==> src/rtl/add_sched_pkg.sv <==
// add_sched_pkg: shared types and constants for the add_sched slice.
package add_sched_pkg;

   localparam int DATA_W = 16;

   localparam logic MODE_INT = 1'b0;
   localparam logic MODE_FP  = 1'b1;

   typedef enum logic {
      RUN   = 1'b0,
      DRAIN = 1'b1
   } state_t;

   // Owner of an op: the requesting port.
   typedef logic tag_t;

   // One stage of the in-flight tracker.
   typedef struct packed {
      logic valid;
      tag_t tag;
   } slot_t;

endpackage

==> src/rtl/add_sched_if.sv <==
// add_sched_if: request/response handshakes plus the shared adder hookup.
// slave  = the scheduler side, master = requesters/adder side.
interface add_sched_if;
   import add_sched_pkg::*;

   logic [1:0]        req_valid;
   logic [1:0]        req_ready;
   logic [1:0]        req_mode;
   logic [DATA_W-1:0] req_a0;
   logic [DATA_W-1:0] req_b0;
   logic [DATA_W-1:0] req_a1;
   logic [DATA_W-1:0] req_b1;

   logic [1:0]        rsp_valid;
   logic [1:0]        rsp_ready;
   logic [DATA_W-1:0] rsp_c0;
   logic [DATA_W-1:0] rsp_c1;

   logic              add_mode;
   logic              add_issue;
   logic [DATA_W-1:0] add_a;
   logic [DATA_W-1:0] add_b;
   logic [DATA_W-1:0] add_c;

   logic              busy;

   modport slave (
      input  req_valid, req_mode, req_a0, req_b0, req_a1, req_b1,
      input  rsp_ready, add_c,
      output req_ready, rsp_valid, rsp_c0, rsp_c1,
      output add_mode, add_issue, add_a, add_b, busy
   );

   modport master (
      output req_valid, req_mode, req_a0, req_b0, req_a1, req_b1,
      output rsp_ready, add_c,
      input  req_ready, rsp_valid, rsp_c0, rsp_c1,
      input  add_mode, add_issue, add_a, add_b, busy
   );

endinterface

==> src/rtl/add_rsp_fifo.sv <==
// add_rsp_fifo: per-port response buffer. FIFO ordered, exposes occupancy so
// the scheduler can count buffered results against the port's credit limit.
// The head entry is read combinationally and stays put until popped.
module add_rsp_fifo
   import add_sched_pkg::*;
#(
   parameter  int DEPTH = 2,
   localparam int OW    = $clog2(DEPTH + 1),
   localparam int PW    = (DEPTH > 1) ? $clog2(DEPTH) : 1
) (
   input  logic              clk,
   input  logic              rst,
   input  logic              wr_en,
   input  logic [DATA_W-1:0] wr_data,
   input  logic              rd_en,
   output logic [DATA_W-1:0] rd_data,
   output logic              rd_valid,
   output logic [OW-1:0]     occ
);

   logic [DATA_W-1:0] mem [DEPTH];
   logic [PW-1:0]     wr_ptr;
   logic [PW-1:0]     rd_ptr;
   logic              do_rd;

   function automatic logic [PW-1:0] bump(input logic [PW-1:0] p);
      return (p == PW'(DEPTH - 1)) ? '0 : p + 1'b1;
   endfunction

   assign rd_valid = (occ != '0);
   assign do_rd    = rd_en & rd_valid;
   assign rd_data  = mem[rd_ptr];

   // Storage, pointers and occupancy; reset clears data so the head reads 0.
   always_ff @(posedge clk or negedge rst) begin
      if (!rst) begin
         for (int k = 0; k < DEPTH; k++) mem[k] <= '0;
         wr_ptr <= '0;
         rd_ptr <= '0;
         occ    <= '0;
      end else begin
         if (wr_en) begin
            mem[wr_ptr] <= wr_data;
            wr_ptr      <= bump(wr_ptr);
         end
         if (do_rd) rd_ptr <= bump(rd_ptr);
         occ <= occ + OW'(wr_en) - OW'(do_rd);
      end
   end

endmodule

==> src/rtl/add_sched.sv <==
// add_sched: round-robin sharing of one int/fp16 adder between two ports.
// Mode changes wait for the adder pipeline to empty because its stage
// registers are gated by mode. Results are routed back by tag into
// per-port response FIFOs; credits (in flight + buffered) bound each port.
// Optional: define ADD_SCHED_STATS_EN for stat_ops / stat_drain counters.
module add_sched
   import add_sched_pkg::*;
#(
   parameter int ADD_LAT   = 4,
   parameter int RSP_DEPTH = 2
) (
   input  logic        clk,
   input  logic        rst,
   add_sched_if.slave  bus
`ifdef ADD_SCHED_STATS_EN
   ,
   output logic [31:0] stat_ops,
   output logic [31:0] stat_drain
`endif
);

   localparam int CW = $clog2(RSP_DEPTH + 1);
   localparam int SW = CW + 1;

   state_t state, state_d;
   logic   cur_mode, cur_mode_d;
   logic   pend_mode, pend_mode_d;
   logic   last;
   logic   win;
   logic   acc;
   logic   pipe_empty;
   logic [1:0] elig;

   // pipe[0] is the issue stage; pipe[ADD_LAT] lines up with a valid add_c.
   slot_t pipe [ADD_LAT:0];
   slot_t head;

   logic [DATA_W-1:0]      add_a_q;
   logic [DATA_W-1:0]      add_b_q;
   logic [1:0][CW-1:0]     inflight;
   logic [1:0][CW-1:0]     occ;
   logic [1:0]             ret;
   logic [1:0]             rd;
   logic [1:0]             rvld;
   logic [1:0][DATA_W-1:0] rdata;

   assign head = pipe[ADD_LAT];

   // A port may request only while it still holds a free result slot.
   always_comb begin
      elig = '0;
      for (int i = 0; i < 2; i++)
         elig[i] = bus.req_valid[i] &&
                   ((SW'(inflight[i]) + SW'(occ[i])) < SW'(RSP_DEPTH));
   end

   // Pipeline is empty when no stage, including issue, holds an op.
   always_comb begin
      pipe_empty = 1'b1;
      for (int k = 0; k <= ADD_LAT; k++)
         if (pipe[k].valid) pipe_empty = 1'b0;
   end

   // Round-robin: on contention the port that did not win last goes next.
   assign win = (elig == 2'b11) ? ~last : elig[1];

   // Next state and accept decision. A mode mismatch behind live ops parks
   // the winner's mode and drains; nobody else is served meanwhile.
   always_comb begin
      state_d     = state;
      cur_mode_d  = cur_mode;
      pend_mode_d = pend_mode;
      acc         = 1'b0;
      case (state)
         RUN: begin
            if (|elig) begin
               if (bus.req_mode[win] == cur_mode) begin
                  acc = 1'b1;
               end else if (pipe_empty) begin
                  cur_mode_d = bus.req_mode[win];
                  acc        = 1'b1;
               end else begin
                  state_d     = DRAIN;
                  pend_mode_d = bus.req_mode[win];
               end
            end
         end
         DRAIN: begin
            if (pipe_empty) begin
               state_d    = RUN;
               cur_mode_d = pend_mode;
            end
         end
         default: state_d = RUN;
      endcase
      // Nothing handshakes while reset is held.
      if (!rst) acc = 1'b0;
   end

   // FSM and mode registers.
   always_ff @(posedge clk or negedge rst) begin
      if (!rst) begin
         state     <= RUN;
         cur_mode  <= MODE_INT;
         pend_mode <= MODE_INT;
      end else begin
         state     <= state_d;
         cur_mode  <= cur_mode_d;
         pend_mode <= pend_mode_d;
      end
   end

   // Issue stage, tag pipeline and arbitration pointer.
   always_ff @(posedge clk or negedge rst) begin
      if (!rst) begin
         for (int k = 0; k <= ADD_LAT; k++) pipe[k] <= '0;
         add_a_q <= '0;
         add_b_q <= '0;
         last    <= 1'b1;
      end else begin
         pipe[0].valid <= acc;
         pipe[0].tag   <= win;
         for (int k = 1; k <= ADD_LAT; k++) pipe[k] <= pipe[k-1];
         if (acc) begin
            last    <= win;
            add_a_q <= win ? bus.req_a1 : bus.req_a0;
            add_b_q <= win ? bus.req_b1 : bus.req_b0;
         end
      end
   end

   // In-flight counts: +1 on accept, -1 on retire, net when both happen.
   always_ff @(posedge clk or negedge rst) begin
      if (!rst) begin
         inflight <= '0;
      end else begin
         for (int i = 0; i < 2; i++)
            inflight[i] <= inflight[i]
                         + CW'(acc && (win == tag_t'(i)))
                         - CW'(ret[i]);
      end
   end

   // Per-port retire routing and response buffers.
   for (genvar i = 0; i < 2; i++) begin : g_port
      assign ret[i] = head.valid && (head.tag == tag_t'(i));
      assign rd[i]  = rvld[i] & bus.rsp_ready[i];

      add_rsp_fifo #(.DEPTH(RSP_DEPTH)) u_fifo (
         .clk      (clk),
         .rst      (rst),
         .wr_en    (ret[i]),
         .wr_data  (bus.add_c),
         .rd_en    (rd[i]),
         .rd_data  (rdata[i]),
         .rd_valid (rvld[i]),
         .occ      (occ[i])
      );
   end

   assign bus.req_ready = acc ? (win ? 2'b10 : 2'b01) : 2'b00;
   assign bus.add_issue = pipe[0].valid;
   assign bus.add_mode  = cur_mode;
   assign bus.add_a     = add_a_q;
   assign bus.add_b     = add_b_q;
   assign bus.rsp_valid = rvld;
   assign bus.rsp_c0    = rdata[0];
   assign bus.rsp_c1    = rdata[1];
   assign bus.busy      = (|inflight) | (|occ);

`ifdef ADD_SCHED_STATS_EN
   // Saturating counters: accepted ops and cycles spent draining.
   always_ff @(posedge clk or negedge rst) begin
      if (!rst) begin
         stat_ops   <= '0;
         stat_drain <= '0;
      end else begin
         if (acc && (stat_ops != '1))               stat_ops   <= stat_ops + 32'd1;
         if ((state == DRAIN) && (stat_drain != '1)) stat_drain <= stat_drain + 32'd1;
      end
   end
`endif

endmodule

==> src/flat_wrapper.sv <==
// flat-port wrapper written by rule: the top's interface ports become plain ports
module add_sched_flat import add_sched_pkg::*;
#(
   parameter int ADD_LAT   = 4,
   parameter int RSP_DEPTH = 2
)
  (clk, rst, bus_req_valid, bus_req_mode, bus_req_a0, bus_req_b0, bus_req_a1, bus_req_b1, bus_rsp_ready, bus_add_c, bus_req_ready, bus_rsp_valid, bus_rsp_c0, bus_rsp_c1, bus_add_mode, bus_add_issue, bus_add_a, bus_add_b, bus_busy);
  add_sched_if bus_i ();
  input  logic clk;
  input  logic rst;
  input wire logic [$bits(bus_i.req_valid)-1:0] bus_req_valid;
  input wire logic [$bits(bus_i.req_mode)-1:0] bus_req_mode;
  input wire logic [$bits(bus_i.req_a0)-1:0] bus_req_a0;
  input wire logic [$bits(bus_i.req_b0)-1:0] bus_req_b0;
  input wire logic [$bits(bus_i.req_a1)-1:0] bus_req_a1;
  input wire logic [$bits(bus_i.req_b1)-1:0] bus_req_b1;
  input wire logic [$bits(bus_i.rsp_ready)-1:0] bus_rsp_ready;
  input wire logic [$bits(bus_i.add_c)-1:0] bus_add_c;
  output wire logic [$bits(bus_i.req_ready)-1:0] bus_req_ready;
  output wire logic [$bits(bus_i.rsp_valid)-1:0] bus_rsp_valid;
  output wire logic [$bits(bus_i.rsp_c0)-1:0] bus_rsp_c0;
  output wire logic [$bits(bus_i.rsp_c1)-1:0] bus_rsp_c1;
  output wire logic [$bits(bus_i.add_mode)-1:0] bus_add_mode;
  output wire logic [$bits(bus_i.add_issue)-1:0] bus_add_issue;
  output wire logic [$bits(bus_i.add_a)-1:0] bus_add_a;
  output wire logic [$bits(bus_i.add_b)-1:0] bus_add_b;
  output wire logic [$bits(bus_i.busy)-1:0] bus_busy;
  assign bus_i.req_valid = bus_req_valid;
  assign bus_i.req_mode = bus_req_mode;
  assign bus_i.req_a0 = bus_req_a0;
  assign bus_i.req_b0 = bus_req_b0;
  assign bus_i.req_a1 = bus_req_a1;
  assign bus_i.req_b1 = bus_req_b1;
  assign bus_i.rsp_ready = bus_rsp_ready;
  assign bus_i.add_c = bus_add_c;
  assign bus_req_ready = bus_i.req_ready;
  assign bus_rsp_valid = bus_i.rsp_valid;
  assign bus_rsp_c0 = bus_i.rsp_c0;
  assign bus_rsp_c1 = bus_i.rsp_c1;
  assign bus_add_mode = bus_i.add_mode;
  assign bus_add_issue = bus_i.add_issue;
  assign bus_add_a = bus_i.add_a;
  assign bus_add_b = bus_i.add_b;
  assign bus_busy = bus_i.busy;
  add_sched #(.ADD_LAT(ADD_LAT), .RSP_DEPTH(RSP_DEPTH)) u_core (.clk(clk), .rst(rst), .bus(bus_i));
endmodule
==> config.mk <==
export PLATFORM = ihp-sg13g2
export DESIGN_NAME = add_sched_flat
export DESIGN_NICKNAME = d
export VERILOG_FILES = /design/src/rtl/add_sched_pkg.sv /design/src/rtl/add_sched_if.sv /design/src/rtl/add_rsp_fifo.sv /design/src/rtl/add_sched.sv /design/src/flat_wrapper.sv
export SDC_FILE = /design/constraint.sdc
export NUM_CORES = 1
export LEC_CHECK = 0
export ABC_CLOCK_PERIOD_IN_PS = 4030
export BUFFER_PORTS_ARGS = -buffer_cell sg13g2_buf_4
export CAP_MARGIN = 20
export CORE_ASPECT_RATIO = 1.75
export CORE_MARGIN = 30
export CORE_UTILIZATION = 58
export CTS_CLUSTER_SIZE = 4
export DETAILED_ROUTE_END_ITERATION = 7
export MAX_ROUTING_LAYER = Metal4
export PLACE_DENSITY = 0.87
export SLEW_MARGIN = 20
export SYNTH_ARGS = -nofsm -noshare
export SYNTH_HDL_FRONTEND = slang
export SYNTH_SLANG_ARGS = --single-unit
==> constraint.sdc <==
create_clock -name clk -period 4.03 [get_ports clk]
set_input_delay 1.0075 -clock clk [delete_from_list [all_inputs] [get_ports clk]]
set_output_delay 1.0075 -clock clk [all_outputs]
set_load 0.01 [all_outputs]
==> metrics.md, run 1 <==
| Metric | Value |
|---|---|
| Largest net degree at the start of global routing | `17` |
| Die span in y | `236 µm` |
| Worst reg2reg endpoint | `u_core.bus.add_b[15]` |
| Initial Utilization | `0.591` |
| CP endpoint kind | `primary output` |
| Die W | `161 µm` |
| Wire per inst | `36.3 µm` |
| Remaining DRCs | `0` |
| Share of layout cells above drive strength 1 | `0.345` |
| Fmax | `339 MHz` |
| CTS Buffer Depth | `3` |
| Min Tclk post-route | `2.95 ns` |
| Mapped Area | `10300 µm²` |
| Syn Nets | `494` |
| Core Region | `17400 µm²` |
| Fraction of synthesized area in multiplexers | `0.287` |
| Initial antenna violation count | `0` |
| Clock slew seen by the registers of the worst setup and hold paths | `0.02 ns` |
| Die ar. | `38000 µm²` |
| Sw power | `1.05 mW` |
| Post-route setup TNS | `0 ns` |
| Slew HR | `0.864` |
| Area grow syn2layout | `36.3%` |
| Worst Setup SP | `bus_req_valid[1]` |
| Vias in the first global route | `4416` |
| Tightest Pin Transition | `0.342 ns` |
| CP arrival | `1.94 ns` |
| Nets | `718` |
| Period Utilization, post-route | `0.731` |
| Worst VDD drop | `17500 µV` |
| Area after DPL | `12500 µm²` |
| Failing checks | `fanout limit` |
| P per Cell Area | `362 nW/µm²` |
| # IOs | `159` |
| Unrepaired setup endpoints after global routing | `false` |
| Worst Path Max Fanout | `5` |
| Setup ws final | `1.08 ns` |
| Internal power | `4.03 mW` |
| CTS root buffer | `buf_8` |
| Ant diodes | `0` |
| Max-fanout violation count | `1` |
| DR vias/cell | `6.15` |
| Max-cap viol count | `0` |
| Leading register cell type out of synthesis | `dfrbpq_1` |
| Reg2Reg Launch Point | `u_core.pipe[7]` |
| Iteration count of the initial detailed-routing pass | `4` |
| Final Cell Area | `14000 µm²` |
| CTS tree | `done` |
| # setup viols final | `0` |
| Hold WC Path Type | `register to register` |
| RePlAce Congestion | `0.786` |
| Clk sinks | `122` |
| Setup bufs post-CTS | `0` |
| Kind of critical path | `input port to primary output` |
| Status | `complete, but fails checks` |
| Clk Latency, worst-skew pair | `0.37 ns` |
| Distinct cells, synth | `34` |
| # H-tree levels | `5` |
| Crit path capture | `bus_req_ready[0]` |
| Switching share of power | `0.207` |
| Fin util | `0.805` |
| Main combinational cell family by area after synthesis | `multiplexers` |
| Residual overflow from global routing | `0` |
| Initial drt markers | `159` |
| Flop pwr share | `0.454` |
| Comb power frac | `0.224` |
| Num tapcells | `0` |
| Hold buffers post-CTS | `0` |
| Leak pwr | `365 nW` |
| #FFs+latches synth | `122` |
| Yosys warns | `1` |
| Clk pwr share | `0.321` |
| Routed Antenna Nets | `0` |
| Hold Path Origin | `u_core.pipe[2]` |
| Compound-cell area share of the yosys netlist | `0.0190` |
| Startpoint types | `input port` |
| Cells after synthesis | `406` |
| Commonest non-fill, non-tap cell in the layout | `mux2_1` |
| Worst Skew | `0.0166 ns` |
| DR vias | `3898` |
| Synth Area per Inst | `25.4 µm²` |
| Final Hold Fails | `0` |
| Pre-CTS WS | `1.10 ns` |
| Worst Path Required | `3.02 ns` |
| DP Wirelength | `17.5 mm` |
| Simple-Gate Fraction of Synth Area | `0.0598` |
| Total power | `5.08 mW` |
| Count of pins over their slew limit | `0` |
| XOR/XNOR share of the synthesized area | `0.0141` |
| R2R setup slack | `2.09 ns` |
| First-pass GRT wire length | `34.0 mm` |
| Post-CTS resize count | `0` |
| Port Buf Inserts | `158` |
| Register area share after synthesis | `0.580` |
| Worst r2r path cells | `8` |
| Std-Cell Rows | `46` |
| Commonest cells after routing, fill and taps aside | `mux2_1, buf_4, dfrbpq_1` |
| Final wirelength | `23.0 mm` |
| Total CTS buffers | `49` |
| Overall Global Routing Usage | `0.115` |
sequential cells by signal, indices dropped and copies added, names as in the netlist:
signal and count:
u_core.g_port.u_fifo.mem 64, u_core.bus.add_a 16, u_core.bus.add_b 16, u_core.pipe 7, u_core.g_port.u_fifo.occ 4, u_core.inflight 4, u_core.g_port.u_fifo.rd_ptr 2, u_core.g_port.u_fifo.wr_ptr 2
u_core.head 2, u_core.bus.add_issue 1, u_core.bus.add_mode 1, u_core.last 1, u_core.pend_mode 1, u_core.state 1
power by group through the flow:
stage,Clock [mW],Sequential (mW),Combinational (mW)
3_5_place_dp,0,2.31,1.15
2_1_floorplan,0,2.28,0.575
6_report,1.63,2.31,1.14
5_1_grt,1.70,2.34,1.23
3_3_place_gp,0,2.30,1.12
4_1_cts,1.64,2.31,1.17
stage by stage:
stage | instances | hold WS, ns
5_1_grt | 634 | 0.153
4_1_cts | 634 | 0.184
3_5_place_dp | 579 | 0.186
6_report | 634 | 0.183
3_3_place_gp | 579 | 0.185
2_1_floorplan | 406 | 0.184
worst max-delay path, cell delays in order:
cell and delay (ns):
buf_4 0.07, nand3_1 0.22, nor4_2 0.29, or3_2 0.19
nor2_1 0.07, buf_4 0.09
cells by family (layout without fill, tap and decap cells):
| group | after synthesis | count (layout) |
|---|---|---|
| xor gates and xnor gates | 10 | 10 |
| and+or+nand+nor | 61 | 61 |
| muxes | 163 | 163 |
| DFF | 122 | 122 |
| AOI/OAI and AO/OA | 20 | 20 |
| buffers and inverters | 30 | 258 |
worst min path at each step:
| stage | to | slack (ns) | depth (start not counted) |
|---|---|---|---|
| finish | u_core.pipe[4] | 0.18 | 0 |
| detailed placement | u_core.pipe[2] | 0.19 | 0 |
| global placement | u_core.pipe[6] | 0.19 | 0 |
| global route | u_core.pipe[4] | 0.15 | 0 |
| floorplan | u_core.head[0] | 0.18 | 0 |
| CTS | u_core.pipe[4] | 0.18 | 0 |
final cells by class:
cell class | count | area [µm²]
clock inverter | 6 | 32.7
fill | 576 | 3400
sequential | 122 | 5980
clock buffer | 49 | 1500
inverter | 4 | 27.2
timing repair buffer | 199 | 2590
multi-input combinational | 254 | 3920
cells in the mapped netlist (4+ instances only):
cell	number	share of area
or2_1	4	0.0035
nand2_1	12	0.0084
nor2_1	9	0.0063
nand3_1	8	0.0070
nand2b_1	4	0.0035
buf_1	16	0.011
a21oi_1	6	0.0053
o21ai_1	10	0.0088
mux2_1	163	0.29
dfrbpq_1	122	0.58
buf_8	5	0.011
xnor2_1	9	0.013
metal layers:
layer   vias up  share of wire  wire, µm  track usage
Metal1     1997              -         -            -
Metal2     1868           0.51     11700        0.198
Metal3       33           0.48     11000        0.138
Metal4        0         0.0088       203      0.00108
Metal5        -              0         0            -
Note: power is estimated with default switching activity, not from simulation.
==> inputs of run 2 (changes only) <==
--- a/config.mk
+++ b/config.mk
@@ -5,16 +5,16 @@
 export SDC_FILE = /design/constraint.sdc
 export NUM_CORES = 1
 export LEC_CHECK = 0
-export ABC_CLOCK_PERIOD_IN_PS = 4030
+export ABC_CLOCK_PERIOD_IN_PS = 2700
 export BUFFER_PORTS_ARGS = -buffer_cell sg13g2_buf_4
 export CAP_MARGIN = 20
 export CORE_ASPECT_RATIO = 1.75
 export CORE_MARGIN = 30
-export CORE_UTILIZATION = 58
+export CORE_UTILIZATION = 48
 export CTS_CLUSTER_SIZE = 4
 export DETAILED_ROUTE_END_ITERATION = 7
 export MAX_ROUTING_LAYER = Metal4
-export PLACE_DENSITY = 0.87
+export PLACE_DENSITY = 0.77
 export SLEW_MARGIN = 20
 export SYNTH_ARGS = -nofsm -noshare
 export SYNTH_HDL_FRONTEND = slang
==> constraint.sdc (replaced) <==
create_clock -name clk -period 2.7 [get_ports clk]
set_input_delay 0.675 -clock clk [delete_from_list [all_inputs] [get_ports clk]]
set_output_delay 0.675 -clock clk [all_outputs]
set_load 0.01 [all_outputs]
==> run 2 against run 1 <==
Effect of this change:
- the flow still finishes with violations (fanout limit)
- register-to-register slack worse by 1.2 ns
- first-iteration DRC count is 6.9% lower
- count of clock-buffer cells in the layout stayed put
- final cell count is 0.16% higher
- sequential power is 49% higher
- flip-flop and latch count stayed put
- sequential share of layout area hardly changed
==> metrics.md, run 2 (synthesis gave the netlist of run 1 again) <==
| Metric | Value |
|---|---|
| Status | `complete, but fails checks` |
| Failing checks | `fanout limit` |
| DR vias/cell | `6.00` |
| Hold WC Path Type | `register to register` |
| Flop pwr share | `0.456` |
| Worst VDD drop | `5960 µV` |
| Setup ws final | `0.424 ns` |
| Initial antenna violation count | `0` |
| Residual overflow from global routing | `0` |
| Largest register FFs | `64` |
| Final Hold Fails | `0` |
| Overall Global Routing Usage | `0.0973` |
| Fill cells | `931` |
| Share of layout cells above drive strength 1 | `0.346` |
| Register area | `5980 µm²` |
| Slowest CP cell | `or4_1` |
| Post-CTS resize count | `0` |
| Slew HR | `0.807` |
| Internal power | `6.02 mW` |
| Leak pwr | `592 nW` |
| Worst Skew | `0.0104 ns` |
| Clk sinks | `122` |
| Num tapcells | `0` |
| P per Cell Area | `537 nW/µm²` |
| Worst Path Max Fanout | `4` |
| Unrepaired setup endpoints after global routing | `false` |
| R2R setup slack | `0.89 ns` |
| # IOs | `159` |
| First-pass GRT wire length | `33.6 mm` |
| Crit path max-delay family | `simple AND/OR/NAND/NOR gates` |
| Setup bufs post-CTS | `0` |
| Vias in the first global route | `4462` |
| Commonest non-fill, non-tap cell in the layout | `mux2_1` |
| CP endpoint kind | `primary output` |
| Worst Setup SP | `u_core.pipe[7]` |
| RePlAce Congestion | `0.757` |
| Crit path cell chain | `or4_1 -> o21ai_1 -> a22oi_1 -> or3_2 -> nor2_1 -> buf_4` |
| CP arrival | `1.60 ns` |
| Largest net degree at the start of global routing | `17` |
| Iteration count of the initial detailed-routing pass | `4` |
| Startpoint types | `register` |
| Clk Latency, worst-skew pair | `0.37 ns` |
| Routed Antenna Nets | `0` |
| Final wirelength | `22.1 mm` |
| Largest Register | `u_core.g_port.u_fifo.mem` |
| Area grow syn2layout | `36.4%` |
| # H-tree levels | `5` |
| CTS tree | `done` |
| Commonest cells after routing, fill and taps aside | `mux2_1, buf_4, dfrbpq_1` |
| CTS root buffer | `buf_8` |
| Multi-input combinational cell area | `3920 µm²` |
| Switching share of power | `0.203` |
| Period Utilization, post-route | `0.843` |
| Nets | `719` |
| Ant diodes | `0` |
| Port Buf Inserts | `158` |
| Hold buffers post-CTS | `0` |
| # setup viols final | `0` |
| Hold Path Origin | `u_core.pipe[2]` |
| DP Wirelength | `17.8 mm` |
| Total CTS buffers | `49` |
| Std-Cell Rows | `51` |
| Sw power | `1.53 mW` |
| Clock slew seen by the registers of the worst setup and hold paths | `0.02 ns` |
| Die W | `171 µm` |
| Remaining DRCs | `0` |
| Die ar. | `43400 µm²` |
| Worst path max stage delay | `0.28 ns` |
| Pre-CTS WS | `0.438 ns` |
| Clk pwr share | `0.322` |
| Comb power frac | `0.222` |
| Wire per inst | `34.8 µm` |
| Die span in y | `254 µm` |
| Worst Path Required | `2.03 ns` |
| DR vias | `3808` |
| Initial Utilization | `0.484` |
| Total power | `7.55 mW` |
| CTS Buffer Depth | `3` |
| Min Tclk post-route | `2.28 ns` |
| Max-cap viol count | `0` |
| Initial drt markers | `148` |
| Post-route setup TNS | `0 ns` |
| Max-fanout violation count | `1` |
| WP buf/inv | `1` |
| Kind of critical path | `register to primary output` |
| Fmax | `439 MHz` |
| Tightest Pin Transition | `0.483 ns` |
| Core Region | `21300 µm²` |
| Reg2Reg Launch Point | `u_core.pipe[7]` |
| Count of pins over their slew limit | `0` |
## run 2: changes by cell type in the layout (fill, tap and decap cells not counted), sizes merged
cell and change:
buf +1
## run 2: through the flow
step	hold WS, ns	cells	cell area, µm²	util
CTS	0.190	635	14100	0.661
global placement	0.186	580	12500	0.588
floorplan	0.184	406	10300	-
detailed placement	0.184	580	12500	0.588
finish	0.190	635	14100	0.661
global route	0.193	635	14100	0.661
## run 2: per-layer routing
| layer | GRT usage | wire [µm] |
|---|---|---|
| Metal5 | - | 0 |
| Metal4 | 0.000305 | 305 |
| Metal3 | 0.124 | 10800 |
| Metal2 | 0.161 | 11000 |
## run 2: cell type report
cell class,count,share of cell area
clock buffers,49,0.107
clock inverters,6,0.00232
inverters,4,0.00194
multi-input cells,254,0.278
repair buffers,200,0.185
flip-flops and latches,122,0.425
## run 2: power groups by stage
stage               sequential [mW]  combinational (mW)  clock (mW)
floorplan                      3.41               0.857           0
global placement               3.44                1.69           0
detailed placement             3.46                1.72           0
CTS                            3.45                1.73        2.45
global route                   3.50                1.82        2.55
finish                         3.44                1.68        2.43
## run 2: path summary, 6_finish.rpt
check                                             endpoint  cells past startpoint
hold / removal                              u_core.pipe[4]                      0
setup / recovery                          bus_req_ready[0]                      6
hold reg to reg                             u_core.pipe[4]                      0
setup reg to reg                      u_core.bus.add_b[11]                      8
max in group asynchronous  u_core.g_port[1].u_fifo.mem[14]                      6
min in group asynchronous              u_core.bus.add_a[3]                      1
## run 2: worst reg2reg max path, stage by stage (launching register included)
cell	delay [ns]
dfrbpq_1	0.17
or4_1	0.28
o21ai_1	0.13
a22oi_1	0.16
nor3_2	0.14
and3_1	0.15
buf_1	0.21
buf_1	0.25
mux2_1	0.21
